**src/rtl/rfft_4pt_core_if.sv**
```systemverilog
// rfft_4pt_core_if: load data, bank read-back, operand/routing selects, twiddle and addresses of rfft_4pt_core.
interface rfft_4pt_core_if #(
   parameter int ADDR_BIT = 3,
   parameter int DATA_BIT = 16
);
   logic signed [DATA_BIT-1:0] in0, in1, in2, in3;
   logic signed [DATA_BIT-1:0] mem0, mem1, mem2, mem3;
   logic                       m0, m11, m14;
   logic [1:0]                 m12, m13;
   logic                       m21, m22, m23, m24;
   logic signed [DATA_BIT-1:0] w_r, w_i;
   logic                       bypass_en;
   logic [4*ADDR_BIT-1:0]      addr_read, addr_write;
   modport master (
      output in0, in1, in2, in3, m0, m11, m12, m13, m14, m21, m22, m23, m24,
      output w_r, w_i, bypass_en, addr_read, addr_write,
      input  mem0, mem1, mem2, mem3
   );
   modport slave (
      input  in0, in1, in2, in3, m0, m11, m12, m13, m14, m21, m22, m23, m24,
      input  w_r, w_i, bypass_en, addr_read, addr_write,
      output mem0, mem1, mem2, mem3
   );
endinterface

```
**src/rtl/rfft_4pt_core.sv**
```systemverilog
// rfft_4pt_core: four-bank in-place radix-2 butterfly datapath with optional twiddle multiply.
// Define RFFT_4PT_SAT_EN to saturate butterfly outputs; otherwise they wrap to DATA_BIT bits.
module rfft_4pt_core #(
   parameter int ADDR_BIT = 3,
   parameter int DATA_BIT = 16
) (
   input logic            clk,
   input logic            rst_n,
   rfft_4pt_core_if.slave io
);
   localparam int W = DATA_BIT;
   localparam int D = 1 << ADDR_BIT;
   logic signed [W-1:0]   rd [4];
   logic [W-1:0]          bank_d [4];
   logic [W-1:0]          nar [4];
   logic signed [W-1:0]   ar, ai, br, bi;
   logic signed [2*W-1:0] p_rr, p_ii, p_ri, p_ir;
   logic signed [2*W:0]   s_r, s_i;
   logic signed [W+1:0]   ar_x, ai_x, tr_x, ti_x;
   logic signed [W+1:0]   res [4];
   logic                  unused_bits;
   always_comb begin
      ar   = io.m11 ? rd[1] : rd[0];
      ai   = (io.m12 == 2'd3) ? '0 : rd[io.m12];
      br   = (io.m13 == 2'd3) ? '0 : rd[io.m13 + 2'd1];
      bi   = io.m14 ? rd[3] : rd[2];
      p_rr = (2*W)'(br) * (2*W)'(io.w_r);
      p_ii = (2*W)'(bi) * (2*W)'(io.w_i);
      p_ri = (2*W)'(br) * (2*W)'(io.w_i);
      p_ir = (2*W)'(bi) * (2*W)'(io.w_r);
      s_r  = (2*W+1)'(p_rr) - (2*W+1)'(p_ii);
      s_i  = (2*W+1)'(p_ri) + (2*W+1)'(p_ir);
      // taking bits [2W-1:W-1] is the >>> (W-1) followed by truncation to W+1 bits
      tr_x = io.bypass_en ? (W+2)'(br) : (W+2)'($signed(s_r[2*W-1:W-1]));
      ti_x = io.bypass_en ? (W+2)'(bi) : (W+2)'($signed(s_i[2*W-1:W-1]));
      ar_x = (W+2)'(ar);
      ai_x = (W+2)'(ai);
      res[0] = (ar_x + tr_x) >>> 1;
      res[1] = (ai_x + ti_x) >>> 1;
      res[2] = (ar_x - tr_x) >>> 1;
      res[3] = (ai_x - ti_x) >>> 1;
      bank_d[0] = io.m0 ? (io.m21 ? nar[2] : nar[0]) : io.in0;
      bank_d[1] = io.m0 ? (io.m22 ? nar[3] : nar[1]) : io.in1;
      bank_d[2] = io.m0 ? (io.m23 ? nar[2] : nar[0]) : io.in2;
      bank_d[3] = io.m0 ? (io.m24 ? nar[3] : nar[1]) : io.in3;
   end
   assign unused_bits = ^{s_r[2*W], s_r[W-2:0], s_i[2*W], s_i[W-2:0],
                          res[0][W+1:W], res[1][W+1:W], res[2][W+1:W], res[3][W+1:W]};
   for (genvar g = 0; g < 4; g++) begin : g_bank
      logic [W-1:0] bank_q [D];
`ifdef RFFT_4PT_SAT_EN
      assign nar[g] = (res[g][W+1:W-1] == 3'b000 || res[g][W+1:W-1] == 3'b111) ? res[g][W-1:0]
                    : {res[g][W+1], {(W-1){~res[g][W+1]}}};
`else
      assign nar[g] = res[g][W-1:0];
`endif
      assign rd[g] = bank_q[io.addr_read[g*ADDR_BIT +: ADDR_BIT]];
      always_ff @(posedge clk) begin
         if (!rst_n) bank_q <= '{default: '0};
         else bank_q[io.addr_write[g*ADDR_BIT +: ADDR_BIT]] <= bank_d[g];
      end
   end
   assign io.mem0 = rd[0];
   assign io.mem1 = rd[1];
   assign io.mem2 = rd[2];
   assign io.mem3 = rd[3];
endmodule

```
**src/flat_wrapper.sv**
```systemverilog
// flat-port wrapper written by rule: the top's interface ports become plain ports
module rfft_4pt_core_flat 
#(
   parameter int ADDR_BIT = 3,
   parameter int DATA_BIT = 16
)
  (clk, rst_n, io_in0, io_in1, io_in2, io_in3, io_m0, io_m11, io_m12, io_m13, io_m14, io_m21, io_m22, io_m23, io_m24, io_w_r, io_w_i, io_bypass_en, io_addr_read, io_addr_write, io_mem0, io_mem1, io_mem2, io_mem3);
  rfft_4pt_core_if #(.ADDR_BIT(ADDR_BIT), .DATA_BIT(DATA_BIT)) io_i ();
  input logic clk;
  input logic rst_n;
  input wire logic [$bits(io_i.in0)-1:0] io_in0;
  input wire logic [$bits(io_i.in1)-1:0] io_in1;
  input wire logic [$bits(io_i.in2)-1:0] io_in2;
  input wire logic [$bits(io_i.in3)-1:0] io_in3;
  input wire logic [$bits(io_i.m0)-1:0] io_m0;
  input wire logic [$bits(io_i.m11)-1:0] io_m11;
  input wire logic [$bits(io_i.m12)-1:0] io_m12;
  input wire logic [$bits(io_i.m13)-1:0] io_m13;
  input wire logic [$bits(io_i.m14)-1:0] io_m14;
  input wire logic [$bits(io_i.m21)-1:0] io_m21;
  input wire logic [$bits(io_i.m22)-1:0] io_m22;
  input wire logic [$bits(io_i.m23)-1:0] io_m23;
  input wire logic [$bits(io_i.m24)-1:0] io_m24;
  input wire logic [$bits(io_i.w_r)-1:0] io_w_r;
  input wire logic [$bits(io_i.w_i)-1:0] io_w_i;
  input wire logic [$bits(io_i.bypass_en)-1:0] io_bypass_en;
  input wire logic [$bits(io_i.addr_read)-1:0] io_addr_read;
  input wire logic [$bits(io_i.addr_write)-1:0] io_addr_write;
  output wire logic [$bits(io_i.mem0)-1:0] io_mem0;
  output wire logic [$bits(io_i.mem1)-1:0] io_mem1;
  output wire logic [$bits(io_i.mem2)-1:0] io_mem2;
  output wire logic [$bits(io_i.mem3)-1:0] io_mem3;
  assign io_i.in0 = io_in0;
  assign io_i.in1 = io_in1;
  assign io_i.in2 = io_in2;
  assign io_i.in3 = io_in3;
  assign io_i.m0 = io_m0;
  assign io_i.m11 = io_m11;
  assign io_i.m12 = io_m12;
  assign io_i.m13 = io_m13;
  assign io_i.m14 = io_m14;
  assign io_i.m21 = io_m21;
  assign io_i.m22 = io_m22;
  assign io_i.m23 = io_m23;
  assign io_i.m24 = io_m24;
  assign io_i.w_r = io_w_r;
  assign io_i.w_i = io_w_i;
  assign io_i.bypass_en = io_bypass_en;
  assign io_i.addr_read = io_addr_read;
  assign io_i.addr_write = io_addr_write;
  assign io_mem0 = io_i.mem0;
  assign io_mem1 = io_i.mem1;
  assign io_mem2 = io_i.mem2;
  assign io_mem3 = io_i.mem3;
  rfft_4pt_core #(.ADDR_BIT(ADDR_BIT), .DATA_BIT(DATA_BIT)) u_core (.clk(clk), .rst_n(rst_n), .io(io_i));
endmodule
```
**config.mk**
```make
export PLATFORM = asap7
export DESIGN_NAME = rfft_4pt_core_flat
export DESIGN_NICKNAME = d
export VERILOG_FILES = /design/src/rtl/rfft_4pt_core_if.sv /design/src/rtl/rfft_4pt_core.sv /design/src/flat_wrapper.sv
export SDC_FILE = /design/constraint.sdc
export NUM_CORES = 2
export LEC_CHECK = 0
export BUFFER_PORTS_ARGS = -buffer_cell BUFx2_ASAP7_75t_R
export CELL_PAD_IN_SITES_DETAIL_PLACEMENT = 1
export CELL_PAD_IN_SITES_GLOBAL_PLACEMENT = 1
export CORE_MARGIN = 1
export CORE_UTILIZATION = 25
export CORNER = BC
export CTS_CLUSTER_SIZE = 25
export DETAILED_ROUTE_END_ITERATION = 7
export PLACE_DENSITY = 0.52
export SLEW_MARGIN = 30
export SYNTH_ARGS = -nofsm -noshare
export SYNTH_HDL_FRONTEND = slang
export SYNTH_SLANG_ARGS = --single-unit
```
**constraint.sdc**
```tcl
# times in ps, capacitances in fF
create_clock -name clk -period 3600 [get_ports clk]
set_clock_uncertainty 5 [all_clocks]
set_input_delay 1080 -clock clk [delete_from_list [all_inputs] [get_ports clk]]
set_output_delay 1080 -clock clk [all_outputs]
set_load 3 [all_outputs]
```
==> run_results.csv <==
group,metric,value,unit
sta,fmax,402,MHz
setup_path,slowest_delay,97,ps
logic_synthesis,synth_warnings,1,
logic_synthesis,ys_top_cells_by_area,"FAx1 (20%), DFFHQNx1 (14%), NAND2x1 (10%)",
sta,slew_viol_final,0,
detailed_routing,drtAntennaViolNets,0,
detailed_routing,drt_wl_total,34500,um
sta,period_needed,2487,ps
sta,fin_tns_setup,0,ps
logic_synthesis,ys_ff_latch,512,
global_routing,grt_pass1_vias,74601,
logic_synthesis,ys_seq_area_share,14.2,%
detailed_routing,drt-pass1-iter-count,7,
sta,relSlewSlack,27.7,%
clock_tree,cts_tree,"built",
floorplanning,die_y,66.8,um
floorplanning,core,0.00417,mm2
place,port_buffers,197,
floorplanning,die_x,66.8,um
clock_tree,cts_setup_buffers,0,
clock_tree,cts_root_buffer,"BUFx16f",
clock_tree,cts_resized,0,
hold_path,worstHoldEndpoint,"u_core.g_bank[3].bank_q[29]$_SDFFE_PN0P_",
detailed_routing,vias_per_cell,8.00,
setup_path,start_kind,"input pin",
clock_tree,cts_buffers,26,
floorplanning,die_area,0.00446,mm2
clock_tree,clock_latency,79,ps
setup_path,cp.required,3659,ps
sta,final-setup-viol-count,0,
setup_path,arrival,2547,ps
setup_path,cp_common_cell,"FAx1",
place,place_congestion,0.596,
logic_synthesis,synth_cell_types,54,
logic_synthesis,synth.net_count,10576,
global_routing,overflow,0,
setup_path,r2r_setup_slack,2255,ps
hold_path,hold_path.class,"reg -> reg",
setup_path,path_class,"in -> reg",
final_layout,area_growth_syn_to_layout,1.64,%
logic_synthesis,syn_avg_cell_area,0.111,um2
setup_path,rr_worst_depth,39,
final_layout,layout-drive-gt1-share,33.0,%
global_routing,grt_usage,9.08,%
place,detailed_place_hpwl,26300,um
job,drv_cap,0,
status,status,"finished, final reports clean",
hold_path,worstHoldStart,"u_core.g_bank[3].bank_q[29]$_SDFFE_PN0P_",
setup_path,cp-end-kind,"register",
logic_synthesis,synth_top_area_share,20.2,%
sta,finalHoldViolCount,0,
final_layout,largestRegisters,"u_core.g_bank.bank_q: 512 flops",
clock_tree,cts_max_path_buffers,3,
detailed_routing,post_drt_wl_per_cell,3.50,um
floorplanning,ios,198,
clock_tree,hold_buffers,0,
setup_path,crit_slowest_cell,"FAx1",
logic_synthesis,ys_async_sr_fraction,0,%
sta,rsz0062_at_grt,"false",
logic_synthesis,syn_area,0.00105,mm2
global_routing,grt_start_max_net_pins,176,
setup_path,r2r_start,"u_core.g_bank[3].bank_q[79]$_SDFFE_PN0P_",
final_layout,num-nets-final,10286,
sta,tightest_slew,231,ps
logic_synthesis,yosys_most_used_dff,"DFFHQNx1",
logic_synthesis,synth_common_cells,"INVx1 (1986), NAND2x1 (1197), FAx1 (1037)",
final_layout,antenna_cells,0,
detailed_routing,drc,0,
clock_tree,cts.sinks,512,
detailed_routing,first_iter_violations,1582,
clock_tree,clk_pin_slew_worst_paths,15,ps
global_routing,grt_first_pass_wirelength,49300,um
logic_synthesis,syn-instance-count,9405,
floorplanning,num_rows,239,
setup_path,worst-path-max-fanout,32,
clock_tree,cts_max_level,1,
logic_synthesis,synth.largest_area_cell,"FAx1",
setup_path,worstReg2RegEnd,"u_core.g_bank[3].bank_q[110]$_SDFFE_PN0P_",
sta,period_share,69.1,%
logic_synthesis,synth_most_common_cell,"INVx1",
hold_path,hold_depth,1,
floorplanning,start_util,25.1,%
final_layout,top_register,"u_core.g_bank.bank_q",
final_layout,largest_reg_flops,512,
detailed_routing,vias,78806,
## worst max-delay path, delay by kind of cell
kind	cells	cell delay [ps]
adder cells (fa/ha/maj)	9	485
AO/OA/AOI/OAI	11	367
buffers and inverters	7	235
AND/OR/NAND/NOR	9	196
XOR/XNOR	4	128
## cell type report
cell class / instances / area (um2)
inverters: 1991 / 87.2
clock buffers: 39 / 13.0
repair buffers: 322 / 30.1
multi-input cells: 6262 / 764
clock inverters: 7 / 1.14
flip-flops and latches: 512 / 149
fillers: 21908 / 3110
well taps: 719 / 21.0
## layout by cell type, fill, tap and decap left out, types with 9 or more instances in the layout
master    count
OA31x2       16
OAI21x1     104
OR4x1        26
FAx1       1037
AO221x1      38
BUFx3        73
XOR2x2      145
AOI211x1     23
AO31x2       21
AO21x1      336
INVx1      1984
DFFHQNx1    512
BUFx6f       40
OAI22x1      18
NOR2x1      223
OA211x2     695
AOI221x1     24
AND4x1       22
BUFx24       24
BUFx10        9
NAND2x1    1197
AND3x1      200
AO222x2       9
AND2x2      804
OA22x2       13
BUFx2       197
BUFx16f       9
OR3x1       244
XNOR2x2     394
NAND3x1      14
AO32x1       31
MAJx2       134
AOI21x1      41
OR2x2       170
AO211x2      13
AO22x1       17
OA21x2      197
## per-stage QoR
stage | hold WS, ps | std cells | util, % | area, um2 | worst slack, ps
6_report | 38.2 | 9852 | 25.5 | 1070 | 1113
5_1_grt | 39.2 | 9852 | 25.5 | 1070 | 1072
4_1_cts | 38.1 | 9834 | 25.4 | 1060 | 1125
3_5_place_dp | 37.3 | 9788 | 25.1 | 1050 | 1054
3_3_place_gp | 37.0 | 9764 | 25.0 | 1040 | 1045
2_1_floorplan | 35.1 | 9405 | - | 1050 | 1206
## routing by layer
metal / global-route usage, % / up-vias / wire length, um
M1: - / 26379 / -
M2: 21.5 / 48123 / 13700
M3: 19.0 / 4058 / 17200
M4: 2.52 / 246 / 3100
M5: 0.909 / 0 / 508
M6: 0 / 0 / 0
M7: 0 / - / 0
## kinds of logic after synthesis
| logic type | count (synthesis) | synth area share [%] |
|---|---|---|
| compound gates | 1614 | 17.9 |
| xor+xnor | 540 | 8.26 |
| fa+ha+maj | 1171 | 21.9 |
| buf+inv | 2631 | 12.9 |
| flops | 512 | 14.2 |
| simple gates | 2937 | 24.8 |
## worst max path at each step
stage,startpoint,end,slack [ps],depth (start not counted)
after floorplan,io_addr_read[0],io_mem0[15],1206,11
after global placement,io_addr_read[10],u_core.g_bank[3].bank_q[110]$_SDFFE_PN0P_,1045,40
after detailed placement,io_addr_read[10],u_core.g_bank[3].bank_q[110]$_SDFFE_PN0P_,1054,40
after CTS,io_addr_read[1],io_mem0[13],1125,7
after global routing,io_addr_read[10],u_core.g_bank[1].bank_q[62]$_SDFFE_PN0P_,1072,40
final,io_addr_read[10],u_core.g_bank[3].bank_q[110]$_SDFFE_PN0P_,1113,40
Power is not shown: default switching activity piles up to over one toggle a cycle in this logic, so the estimate is an artifact.
